`src/rtl/character_motion.sv`:
```
// Character motion tracker: turns decoded action codes into horizontal position,
// jump height and landing events, advancing one step per game frame tick.
module character_motion #(
    parameter int unsigned X_W      = 8,
    parameter int unsigned Y_W      = 6,
    parameter int unsigned JUMP_H   = 4,
    parameter int unsigned DJUMP_H  = 7,
    parameter int unsigned RUN_STEP = 1
) (
    input  logic           clk,
    input  logic           reset_n,
    input  logic           tick,
    input  logic [1:0]     action,
    output logic [X_W-1:0] pos_x,
    output logic [Y_W-1:0] pos_y,
    output logic           airborne,
    output logic           land,
    output logic [7:0]     jump_cnt
);

    localparam logic [1:0] ACT_STAND = 2'b00;
    localparam logic [1:0] ACT_JUMP  = 2'b01;
    localparam logic [1:0] ACT_DJUMP = 2'b10;
    localparam logic [1:0] ACT_RUN   = 2'b11;

    localparam logic [Y_W-1:0] JUMP_T  = Y_W'(JUMP_H);
    localparam logic [Y_W-1:0] DJUMP_T = Y_W'(DJUMP_H);
    localparam logic [Y_W-1:0] Y_ONE   = Y_W'(1);

    typedef enum logic [1:0] {
        GROUND = 2'd0,
        RISE   = 2'd1,
        FALL   = 2'd2
    } phase_t;

    phase_t         phase, phase_nxt;
    logic [Y_W-1:0] target, target_nxt;
    logic [X_W-1:0] pos_x_nxt;
    logic [Y_W-1:0] pos_y_nxt;
    logic [7:0]     jump_cnt_nxt;
    logic           land_nxt;

    // State and registered outputs
    always_ff @(posedge clk or negedge reset_n) begin
        if (!reset_n) begin
            phase    <= GROUND;
            target   <= JUMP_T;
            pos_x    <= '0;
            pos_y    <= '0;
            airborne <= 1'b0;
            land     <= 1'b0;
            jump_cnt <= '0;
        end else begin
            phase    <= phase_nxt;
            target   <= target_nxt;
            pos_x    <= pos_x_nxt;
            pos_y    <= pos_y_nxt;
            airborne <= (phase_nxt != GROUND);
            land     <= land_nxt;
            jump_cnt <= jump_cnt_nxt;
        end
    end

    // Next-state: horizontal step plus GROUND/RISE/FALL vertical machine, only on ticks
    always_comb begin
        phase_nxt    = phase;
        target_nxt   = target;
        pos_x_nxt    = pos_x;
        pos_y_nxt    = pos_y;
        jump_cnt_nxt = jump_cnt;
        land_nxt     = 1'b0;

        if (tick) begin
            if (action == ACT_RUN) begin
                pos_x_nxt = pos_x + X_W'(RUN_STEP);
            end

            case (phase)
                GROUND: begin
                    if (action == ACT_JUMP || action == ACT_DJUMP) begin
                        target_nxt = (action == ACT_DJUMP) ? DJUMP_T : JUMP_T;
                        pos_y_nxt  = Y_ONE;
                        if (jump_cnt != 8'hff) begin
                            jump_cnt_nxt = jump_cnt + 8'd1;
                        end
                        phase_nxt = (target_nxt == Y_ONE) ? FALL : RISE;
                    end
                end
                RISE: begin
                    // A double-jump press while rising raises the apex once
                    if (action == ACT_DJUMP && target == JUMP_T) begin
                        target_nxt = DJUMP_T;
                    end
                    pos_y_nxt = pos_y + Y_ONE;
                    if (pos_y_nxt == target_nxt) begin
                        phase_nxt = FALL;
                    end
                end
                FALL: begin
                    pos_y_nxt = pos_y - Y_ONE;
                    if (pos_y_nxt == '0) begin
                        phase_nxt  = GROUND;
                        land_nxt   = 1'b1;
                        target_nxt = JUMP_T;
                    end
                end
                default: begin
                    phase_nxt = GROUND;
                end
            endcase
        end
    end

    logic unused_stand;
    assign unused_stand = (action == ACT_STAND);

endmodule

```
`config.mk`:
```
export PLATFORM = ihp-sg13g2
export DESIGN_NAME = character_motion
export DESIGN_NICKNAME = d
export VERILOG_FILES = /design/src/rtl/character_motion.sv
export SDC_FILE = /design/constraint.sdc
export NUM_CORES = 1
export LEC_CHECK = 0
export ABC_AREA = 1
export BUFFER_PORTS_ARGS = -buffer_cell sg13g2_buf_2
export CORE_AREA = 18 18 82 117
export CTS_BUF_LIST = sg13g2_buf_4 sg13g2_buf_8 sg13g2_buf_16
export CTS_CLUSTER_SIZE = 5
export DETAILED_ROUTE_END_ITERATION = 16
export DIE_AREA = 0 0 100 135
export PLACE_DENSITY = 0.87
export SYNTH_ARGS = -nofsm -noshare
export SYNTH_HDL_FRONTEND = slang
export SYNTH_SLANG_ARGS = --single-unit
export TNS_END_PERCENT = 5
```
`constraint.sdc`:
```
create_clock -name clk -period 1.2 [get_ports clk]
set_input_delay 0.24 -clock clk [delete_from_list [all_inputs] [get_ports clk]]
set_output_delay 0.24 -clock clk [all_outputs]
set_load 0.05 [all_outputs]
```
* Yosys cells after proc, flatten, opt, wreduce, memory -nomap -nowiden
Index checks and enable logic that the tools add are counted.
Storage, ports and cells: register bits 32, bits of input ports 5, output and inout port bits 24, word-level logic and storage cells 50
Cells by class: add/sub/neg operators 4, eq/ne operators 11, mux-type cells 18, reductions and logical operators 10
Operators with widths (count):
- 6-bit two-way mux | 6
- 6-bit one-hot mux with 3 select lines | 2
- 8-bit by 1-bit adder with 8-bit output, second input constant | 2
- 2-bit two-way mux | 6
- 8-bit != test, second input constant | 1
- 4-bit AND reduction | 2
- 6-bit by 1-bit adder with 6-bit output, second input constant | 1
- 2-bit equality test, second input constant | 3
- 6-bit by 3-bit equality test with 1-bit output, second input constant | 1
- 6-bit equality test | 1
- 6-bit logical NOT | 1
- 2-bit one-hot mux with 3 select lines | 1
- 6-bit by 1-bit subtractor with 6-bit output, second input constant | 1
- 2-bit by 1-bit equality test with 1-bit output, second input constant | 2
- 2-bit != test, second input constant | 2
- 3-bit by 1-bit equality test with 1-bit output, second input constant | 1
- 1-bit two-way mux | 3
- 3-bit AND reduction | 1
- 3-bit nonzero test | 1
- 2-bit logical NOT | 1
- 2-bit AND reduction | 1
- 2-bit nonzero test | 1
- 1-bit logical AND | 1
- 1-bit logical OR | 1

* Longest topological paths before layout
Gate-level depths: netlist of run 1.
depth after elaboration 10, mapped depth 13, gate-level depth less buffers 13

* Worst setup path after synthesis of run 1
No wires, ideal clock.
path kind reg-to-reg, start point reg jump_cnt[1], end point reg jump_cnt[2], setup time 0.121 ns, arrival time 1.153 ns, required time 1.079 ns, path slack -0.074 ns, cell stages (with the launch flop) 10, path buffers 0, clock period less this slack 1.274 ns, cell sequence dfrbpq_1 nand3_1 nor2b_2 nand2_2 nor2b_2 nand2_2 o21ai_1 nor2b_1 a21oi_1 nor2_1
On the way: word-level cells in the longest chain between the ends 2, elaborated cells between the ends (all ways) 3, classes of those cells add/sub: 1; eq/ne: 1; reduce/logical: 1
Ends and longest elaborated chain:
- start: declaration | RTL line 18 | output logic [7:0] jump_cnt
- start signal: assignment | RTL line 60 | jump_cnt <= jump_cnt_nxt;
- parallel branches: the longest is 2 deep, another holds 8-bit by 1-bit adder with 8-bit output
Several ways; the timed one is not identified. A chain may end at the register's enable or synchronous reset.

* Final worst setup path of run 1
start point reg pos_y[2], end point reg airborne
On the way: word-level cells in the longest chain between the ends 6, elaborated cells between the ends (all ways) 9, classes of those cells add/sub: 2; eq/ne: 1; mux: 4; reduce/logical: 2
Ends and longest elaborated chain:
- start: declaration | RTL line 15 | output logic [Y_W-1:0] pos_y,
- start signal: assignment | RTL line 57 | pos_y <= pos_y_nxt;
- 6-bit by 1-bit adder with 6-bit output or 6-bit by 1-bit subtractor with 6-bit output (tied branches) | RTL line 94, 100
- 6-bit equality test or 6-bit logical NOT (tied branches) | RTL line 95, 101
- 2-bit two-way mux, on equally long branches | RTL line 95, 101
- 2-bit one-hot mux with 3 select lines (*) | RTL line 78 | case (phase)
- 2-bit two-way mux (*) | RTL line 73 | if (tick) begin
- 2-bit nonzero test (*) | RTL line 58 | airborne <= (phase_nxt != GROUND);
- end signal: assignment | RTL line 58
- end: declaration | RTL line 16 | output logic airborne,
Every way passes the cells marked *; elsewhere a longest branch is shown, timed or not.

==> results of run 1 <==
[metrics by stage]
step | power, mW | TNS, ns | worst slack [ns] | hold WS (ns)
2_1_floorplan | 3.24 | -0.0914 | -0.0461 | 0.274
3_3_place_gp | 3.71 | -0.0692 | -0.0402 | 0.265
3_5_place_dp | 3.75 | -0.231 | -0.0827 | 0.271
4_1_cts | 4.31 | -0.000571 | -0.000571 | 0.257
5_1_grt | 4.69 | -0.465 | -0.109 | 0.243
6_report | 4.43 | 0 | 0.0103 | 0.260
[timing repair]
| item | CTS | global route |
|---|---|---|
| setup endpoints to repair | 5 | 14 |
| setup buffers | 1 | 17 |
| pin swaps | 1 | 13 |
| resized for setup | 2 | 20 |
| hold endpoints to repair | 0 | 0 |
[synth_stat cells]
cell      number
a22oi_1        2
dfrbpq_1      32
inv_1         21
nor2_1        30
buf_4          1
nor3_1         6
nand2_1       28
nor2b_2        2
a21o_2         1
xor2_1         5
inv_2          2
a21oi_1       12
nand3_1        7
nand2b_1       2
nand2_2        2
o21ai_1       14
nand4_1        2
nor4_2         1
nor2b_1        9
inv_4          3
nor2_2         2
xnor2_1       12
[how the worst max path moves through the flow]
stage | cells past startpoint | slack (ns) | endpoint
after floorplan | 9 | -0.05 | airborne
after global placement | 13 | -0.04 | airborne
after detailed placement | 13 | -0.08 | airborne
after CTS | 13 | -0.0006 | airborne
after global routing | 10 | -0.11 | airborne
final | 10 | 0.01 | airborne
[layer usage]
metal	part of all wire	track usage
Metal5	0.0011	0
Metal4	0.042	0.00143
Metal3	0.36	0.0750
Metal2	0.60	0.165
[state kept, by name, indices dropped and copies added, names as in the netlist]
register and count:
land 1, phase 2, pos_y 6, jump_cnt 8
target 6, airborne 1, pos_x 8
[layout make-up]
cell class	instances	area share
Clock buffer	9	0.0343
Clock inverter	7	0.0100
Multi-Input combinational cell	137	0.348
Timing Repair Buffer	70	0.148
Inverter	26	0.0434
Sequential cell	32	0.416
[cell families (layout without fill, tap and decap cells)]
group	count (synthesis)	after routing	synth area share
compound gates	29	29	0.0903
simple gates	91	91	0.249
xor+xnor	17	17	0.0819
buf+inv	27	112	0.0584
flops	32	32	0.520
[power by group]
part,internal (mW),switching [mW],total (mW)
combinational,0.625,1.16,1.79
sequential,1.91,0.178,2.09
clock,0.291,0.256,0.547
total,2.83,1.60,4.43
==> reports/qor.yml, run 1 <==
wl_metal2_um: 3370
fin_skew_ns: 0.00488
antenna_found_initial: 0
final_antenna_net_count: 0
drive_above_1_share: 0.278
status: "completed"
cts_made_buffers: 9
yosysSeqAreaShare: 0.520
place_inst: 247
rrSetupSlack_ns: 0.01
ctsHoldBuffers: 0
critPathTopFamily: "simple AND/OR/NAND/NOR gates"
mostFrequentLayoutCells: "39 x buf_1, 31 x buf_2, 28 x nor2_1"
final_common_cell: "buf_1"
wl_per_cell_um: 19.9
grt_max_degree: 9
leakagePower_nw: 159
finalHoldViolCount: 0
dpl_cell_area_sq_um: 3440
numPortBuffers: 28
finalCritPeriodShare: 0.991
start_util: 0.503
tightestPinTransition_ns: 0.265
num-fill-cells: 303
yosys-top-cells-area: "dfrbpq_1 52%, nor2_1 7.2%, nand2_1 6.7%"
path_common_cell: "nand2_1"
worstReg2RegStart: "pos_y[2]"
vias_per_cell: 5.34
die-area_sq_um: 13500
syn_area_sq_um: 3010
core_sq_um: 5990
yosysTopAreaCellShare: 0.520
nWellTaps: 0
num-nets-final: 281
clock_latency_ns: 0.22
wl_metal3_um: 1990
worst_setup_path_start_kind: "flop"
drc_errors: 0
dp_hpwl_um: 4240
crit_buf_inv: 0
final_area_sq_um: 3800
cp_cell_sequence: "nand3_1 -> nor2_1 -> nand2_2 -> xnor2_1 -> nand2_1 -> nand2_1 -> nand3_1 -> nor2_1 -> nor2b_1 -> nand2_1"
ios: 29
min_period_ns: 1.19
startpoint: "pos_y[2]"
gp_congestion: 0.453
grt_pass1_wl_um: 8340
synth_nets: 201
yosysTopAreaCell: "dfrbpq_1"
setup_violations: 0
crit_required_ns: 1.31
ff2ff_path_depth: 10
routed_wl_um: 5590
area_delta_synth_final_pct: 26.2
ys_seq_elements: 32
max_clock_freq_mhz: 841
cpPeakStageDelay_ns: 0.21
gr-total-overflow: 0
vias: 1500
drv_slew: 0
drt_iter0_drc: 114
clockBufferDepth: 2
final_core_util: 0.635
die_w_um: 100
reg2reg_to: "airborne"
cts.sinks: 32
cap_violations: 0
seqCellArea_sq_um: 1580
grt_use_total: 0.0579
crit_slowest_cell: "dfrbpq_2"
drv_fanout: 0
clockRootBuffer: "buf_4"
dr.pass1.iters: 4
synth_cell_types: 22
critPathArrivalTime_ns: 1.30
cts.clk_slew.worst_paths_ns: 0.04
hold_class: "in -> async"
rsz0062_at_grt: "yes"
metal4RoutedLength_um: 234
fin_cells: 281
slew_headroom: 0.894
first_global_vias: 1386
htreeDepth: 3
die_height_um: 135
critical_path.max_fanout: 5
rows: 25
synth_cells: 196
yosys_warnings: 1
critical_path_class: "reg -> reg"
power_density_nw_per_um2: 1160
cp-end-kind: "flop"
diodes: 0
multi_input_area_sq_um: 1320
ir_drop_mv: 13.0
avgSynthCellArea_sq_um: 15.4
cts_tree: "done"
(Power assumes the default switching activity.)
==> run 2: changes to the inputs <==
CORE_AREA = 18 18 82 116   (was 18 18 82 117)
CTS_BUF_LIST = sg13g2_buf_4 sg13g2_buf_8   (was sg13g2_buf_4 sg13g2_buf_8 sg13g2_buf_16)
DIE_AREA = 0 0 100 134   (was 0 0 100 135)
==> reports/qor.yml, run 2 (same netlist as run 1, synthesis figures left out) <==
htreeDepth: 3  # unchanged
critPathTopFamily: "simple AND/OR/NAND/NOR gates"
metal4RoutedLength_um: 242  # +3.4%
rows: 25  # unchanged
fin_skew_ns: 0.00696  # +0.00208 ns
clockBufferDepth: 2  # unchanged
max_clock_freq_mhz: 865  # +2.9%
rsz0062_at_grt: "yes"
die_w_um: 100  # unchanged
hold_class: "in -> async"
die_height_um: 134  # -0.74%
cts_made_buffers: 9  # unchanged
dr.pass1.iters: 4  # unchanged
finalCritPeriodShare: 0.963  # -0.0282
cts.sinks: 32  # unchanged
ir_drop_mv: 4.63  # -64%
cp-end-kind: "flop"
slew_headroom: 0.905  # +0.0110
final_common_cell: "buf_2"
cp_cell_sequence: "nand3_1 -> buf_2 -> nand2_1 -> nand2_2 -> xnor2_1 -> nor2_1 -> nand3_1 -> nor2_1 -> nor2b_1 -> nand2_1"
setup_violations: 0  # unchanged
drt_iter0_drc: 146  # +28%
grt_use_total: 0.0598  # +0.00184
ctsHoldBuffers: 0  # unchanged
wl_per_cell_um: 20.4  # +2.7%
antenna_found_initial: 0  # unchanged
diodes: 0  # unchanged
wl_metal2_um: 3310  # -1.7%
cap_violations: 0  # unchanged
gp_congestion: 0.453  # -0.11%
final_area_sq_um: 3720  # -2.3%
critPathArrivalTime_ns: 1.26  # -0.04 ns
numPortBuffers: 28  # unchanged
die-area_sq_um: 13400  # -0.74%
drv_fanout: 0  # unchanged
min_period_ns: 1.16  # -0.0338 ns
grt_max_degree: 9  # unchanged
cpPeakStageDelay_ns: 0.22  # about the same
grt_pass1_wl_um: 8590  # +3.0%
vias_per_cell: 5.41  # +1.3%
status: "completed"
worst_setup_path_start_kind: "flop"
drv_slew: 0  # unchanged
start_util: 0.503  # unchanged
final_antenna_net_count: 0  # unchanged
crit_slowest_cell: "dfrbpq_2"
cts_tree: "done"
num-nets-final: 269  # -4.3%
vias: 1454  # -3.1%
dpl_cell_area_sq_um: 3420  # -0.42%
clock_latency_ns: 0.22  # about the same
core_sq_um: 5990  # unchanged
tightestPinTransition_ns: 0.238  # -0.0276 ns
mostFrequentLayoutCells: "32 x buf_2, 28 x inv_1, 26 x nor2_1, 26 x buf_1, 23 x dfrbpq_1"
nWellTaps: 0  # unchanged
critical_path_class: "reg -> reg"
critical_path.max_fanout: 5  # unchanged
largestRegisters: "jump_cnt (8), pos_x (8)"
ios: 29  # unchanged
dp_hpwl_um: 4400  # +3.7%
crit_required_ns: 1.30  # about the same
routed_wl_um: 5500  # -1.7%
power_density_nw_per_um2: 1180  # +1.5%
finalHoldViolCount: 0  # unchanged
drc_errors: 0  # unchanged
gr-total-overflow: 0  # unchanged
wl_metal3_um: 1950  # -2.0%
drive_above_1_share: 0.286  # +0.00867
worst_hold_slack_ns: 0.236  # -0.0240 ns
cts.clk_slew.worst_paths_ns: 0.04  # about the same
area_delta_synth_final_pct: 23.4
first_global_vias: 1409  # +1.7%
leakagePower_nw: 163  # +2.7%
num-fill-cells: 312  # +3.0%
clockRootBuffer: "buf_4"
crit_buf_inv: 1  # +1
==> run 2: stage by stage <==
| step | setup slack [ns] | std cells | setup TNS, ns | util | power, mW |
|---|---|---|---|---|---|
| 6_report | 0.0442 | 269 | 0 | 0.621 | 4.39 |
| 4_1_cts | 0.0112 | 263 | 0 | 0.603 | 4.32 |
| 3_3_place_gp | -0.0328 | 245 | -0.0460 | 0.572 | 3.70 |
| 2_1_floorplan | -0.0461 | 196 | -0.0914 | - | 3.24 |
| 5_1_grt | -0.0664 | 269 | -0.180 | 0.621 | 4.64 |
| 3_5_place_dp | -0.0594 | 245 | -0.203 | 0.572 | 3.75 |
==> run 2: final timing paths <==
path | startpoint | end | slack [ns] | depth (start not counted)
max in group asynchronous | reset_n | pos_y[3] | 0.66 | 2
min | reset_n | target[2] | 0.24 | 1
max reg2reg | pos_y[0] | airborne | 0.04 | 10
min in group clk | pos_x[7] | pos_x[7] | 0.28 | 1
min reg2reg | pos_x[7] | pos_x[7] | 0.28 | 1
max | pos_y[0] | airborne | 0.04 | 10
==> run 2: power breakdown <==
| part | internal [mW] | switching, mW |
|---|---|---|
| Combinational | 0.599 | 1.14 |
| Clock | 0.291 | 0.257 |
| Sequential | 1.92 | 0.182 |
| Total | 2.81 | 1.58 |
==> run 2: layer usage <==
metal,up-vias,track usage,part of all wire
Metal1,792,-,-
Metal2,611,0.168,0.60
Metal3,51,0.0783,0.35
Metal4,0,0.00179,0.044
Metal5,-,0,0
==> run 2: final cells by class <==
class | count | area (sq um) | area share
repair buffers | 58 | 479 | 0.129
clock buffers | 9 | 131 | 0.0351
inverters | 26 | 161 | 0.0434
multi-input cells | 137 | 1320 | 0.356
clock inverters | 7 | 38.1 | 0.0102
flip-flops and latches | 32 | 1580 | 0.426
==> run 2: repair_timing <==
| action | 4_1_cts | 5_1_grt |
|---|---|---|
| setup endpoints to repair | 4 | 14 |
| gates resized for setup | 1 | 20 |
| setup buffers | 2 | 6 |
| pin swaps | 1 | 8 |
==> run 3: changes to the inputs <==
CORE_AREA = 18 18 88 108   (was 18 18 82 116)
DIE_AREA = 0 0 106 126   (was 0 0 100 134)
==> reports/qor.yml, run 3 (same netlist as run 1, synthesis figures left out) <==
grt_use_metal3: 0.0843  # +0.00599
pre_cts_slack_ns: -0.0654  # -0.00593 ns
setup_ws_ns: 0.0236  # -0.0206 ns
drv_fanout: 0  # unchanged
final_antenna_net_count: 0  # unchanged
worstReg2RegStart: "pos_y[2]"
nWellTaps: 0  # unchanged
drt_iter0_drc: 116  # -21%
clock_latency_ns: 0.23  # about the same
leakagePower_nw: 163  # +0.32%
cp-end-kind: "flop"
core_sq_um: 6050  # +1.1%
drv_slew: 0  # unchanged
fin_cells: 267  # -0.74%
num-fill-cells: 337  # +8.0%
drc_errors: 0  # unchanged
rrSetupSlack_ns: 0.02  # -0.02 ns
diodes: 0  # unchanged
busiest_layer: "Metal2"
gr-total-overflow: 0  # unchanged
path_common_cell: "nand2_1"
numPortBuffers: 28  # unchanged
critical_path_class: "reg -> reg"
final_common_cell: "buf_2"
finalCritPeriodShare: 0.980  # +0.0172
place_inst: 242  # -1.2%
critPathTopFamily: "simple AND/OR/NAND/NOR gates"
mostFrequentLayoutCells: "31 x buf_2, 27 x inv_1, 26 x nor2_1"
tightestPinTransition_ns: 0.246  # +0.00791 ns
antenna_found_initial: 0  # unchanged
gp_congestion: 0.471  # +4.1%
total_power_mw: 4.39  # about the same
vias: 1460  # +0.41%
grt.metal2_usage: 0.166  # -0.00269
crit_slowest_cell: "dfrbpq_2"
cts_made_buffers: 9  # unchanged
largestRegisters: "jump_cnt (8), pos_x (8)"
min_period_ns: 1.18  # +0.0206 ns
critical_path.max_fanout: 4  # -1
cap_violations: 0  # unchanged
routed_wl_um: 5510  # +0.25%
crit_buf_inv: 2  # +1
ios: 29  # unchanged
reg2reg_to: "airborne"
cpPeakStageDelay_ns: 0.20  # -0.02 ns
rows: 23  # -8.0%
use_metal4: 0  # -0.00179
clockBufferDepth: 2  # unchanged
fin_skew_ns: 0.00755  # +0.000589 ns
max_clock_freq_mhz: 850  # -1.8%
ff2ff_path_depth: 11  # +1
finalHoldViolCount: 0  # unchanged
die-area_sq_um: 13400  # -0.33%
final.setup.tns_ns: 0  # unchanged
ir_drop_mv: 15.9  # +240%
crit_required_ns: 1.31  # about the same
grt_max_degree: 9  # unchanged
grt_use_total: 0.0602  # +0.000448
first_global_vias: 1365  # -3.1%
drive_above_1_share: 0.288  # +0.00214
slew_headroom: 0.902  # -0.00315
clockRootBuffer: "buf_4"
critPathArrivalTime_ns: 1.29  # +0.03 ns
power_density_nw_per_um2: 1180  # +0.20%
num-nets-final: 267  # -0.74%
wl_per_cell_um: 20.6  # +1.0%
grt_pass1_wl_um: 8470  # -1.3%
status: "completed"
die_w_um: 106  # +6.0%
dr.pass1.iters: 4  # unchanged
worst_hold_slack_ns: 0.252  # +0.0156 ns
dp_hpwl_um: 4120  # -6.4%
vias_per_cell: 5.47  # +1.2%
cts.clk_slew.worst_paths_ns: 0.04  # about the same
ctsHoldBuffers: 0  # unchanged
die_height_um: 126  # -6.0%
rsz0062_at_grt: "yes"
worst_setup_path_start_kind: "flop"
area_delta_synth_final_pct: 23.0
cp_cell_sequence: "buf_1 -> inv_1 -> nand2_1 -> nand2_2 -> xnor2_1 -> nand2_1 -> nor2_2 -> nand3_1 -> nor2_1 -> nor2b_1 -> nand2_1"
cts_tree: "done"
start_util: 0.498  # -0.00528
cts.sinks: 32  # unchanged
hold_class: "in -> async"
htreeDepth: 3  # unchanged
setup_violations: 0  # unchanged
==> run 3: changes by cell type in the layout (fill, tap and decap cells not counted) <==
cell / previous run / this run
dfrbpq_1: 23 / 25
dfrbpq_2: 9 / 7
inv_2: 2 / 3
nand2_1: 22 / 20
inv_1: 28 / 27
nand2_2: 8 / 10
buf_2: 32 / 31
buf_1: 26 / 25
==> run 3: per-stage QoR <==
step                      utilization  instance area [sq um]
after floorplan                     -                   3020
after global placement          0.562                   3400
after detailed placement        0.562                   3400
after CTS                       0.592                   3580
after global routing            0.613                   3710
final                           0.613                   3710
==> run 3: final cells by class <==
type                    instances  area [sq um]  area share
clock buffers                   9           131      0.0352
clock inverters                 7          38.1      0.0103
inverters                      26           163      0.0441
multi-input cells             137          1330       0.359
flip-flops and latches         32          1580       0.426
repair buffers                 56           463       0.125
==> run 3: layer usage <==
layer	vias to the layer above	wire length, um	share of wire
Metal1	790	-	-
Metal2	635	3210	0.58
Metal3	33	2130	0.39
Metal4	2	170	0.031
Metal5	-	0	0
==> run 3: worst max-delay path by stage <==
| stage | from | end | slack [ns] | depth (start not counted) |
|---|---|---|---|---|
| final | pos_y[2] | airborne | 0.02 | 11 |
| after global routing | target[4] | airborne | -0.1 | 13 |
| after CTS | pos_y[2] | airborne | 0.008 | 9 |
| after detailed placement | action[0] | airborne | -0.07 | 13 |
| after global placement | action[0] | airborne | -0.04 | 13 |
| after floorplan | pos_y[1] | airborne | -0.05 | 9 |
==> run 3: power by group <==
part           internal [mW]  switching (mW)
Sequential              1.91           0.197
Clock                  0.292           0.282
Combinational          0.592            1.11
Total                   2.80            1.59
==> run 3: timing repair <==
action                     4_1_cts  5_1_grt
hold endpoints to repair         0        0
pin swaps                        2       14
setup endpoints to repair        7       17
gates resized for setup          2       19
cloned                           0        0
setup buffers                    1        8
==> run 3: worst reg2reg max path, stage by stage (launching register included) <==
cell	delay [ns]
dfrbpq_2	0.20
buf_1	0.08
inv_1	0.08
nand2_1	0.09
nand2_2	0.07
xnor2_1	0.10
nand2_1	0.08
nor2_2	0.06
nand3_1	0.14
nor2_1	0.09
nor2b_1	0.05
nand2_1	0.03
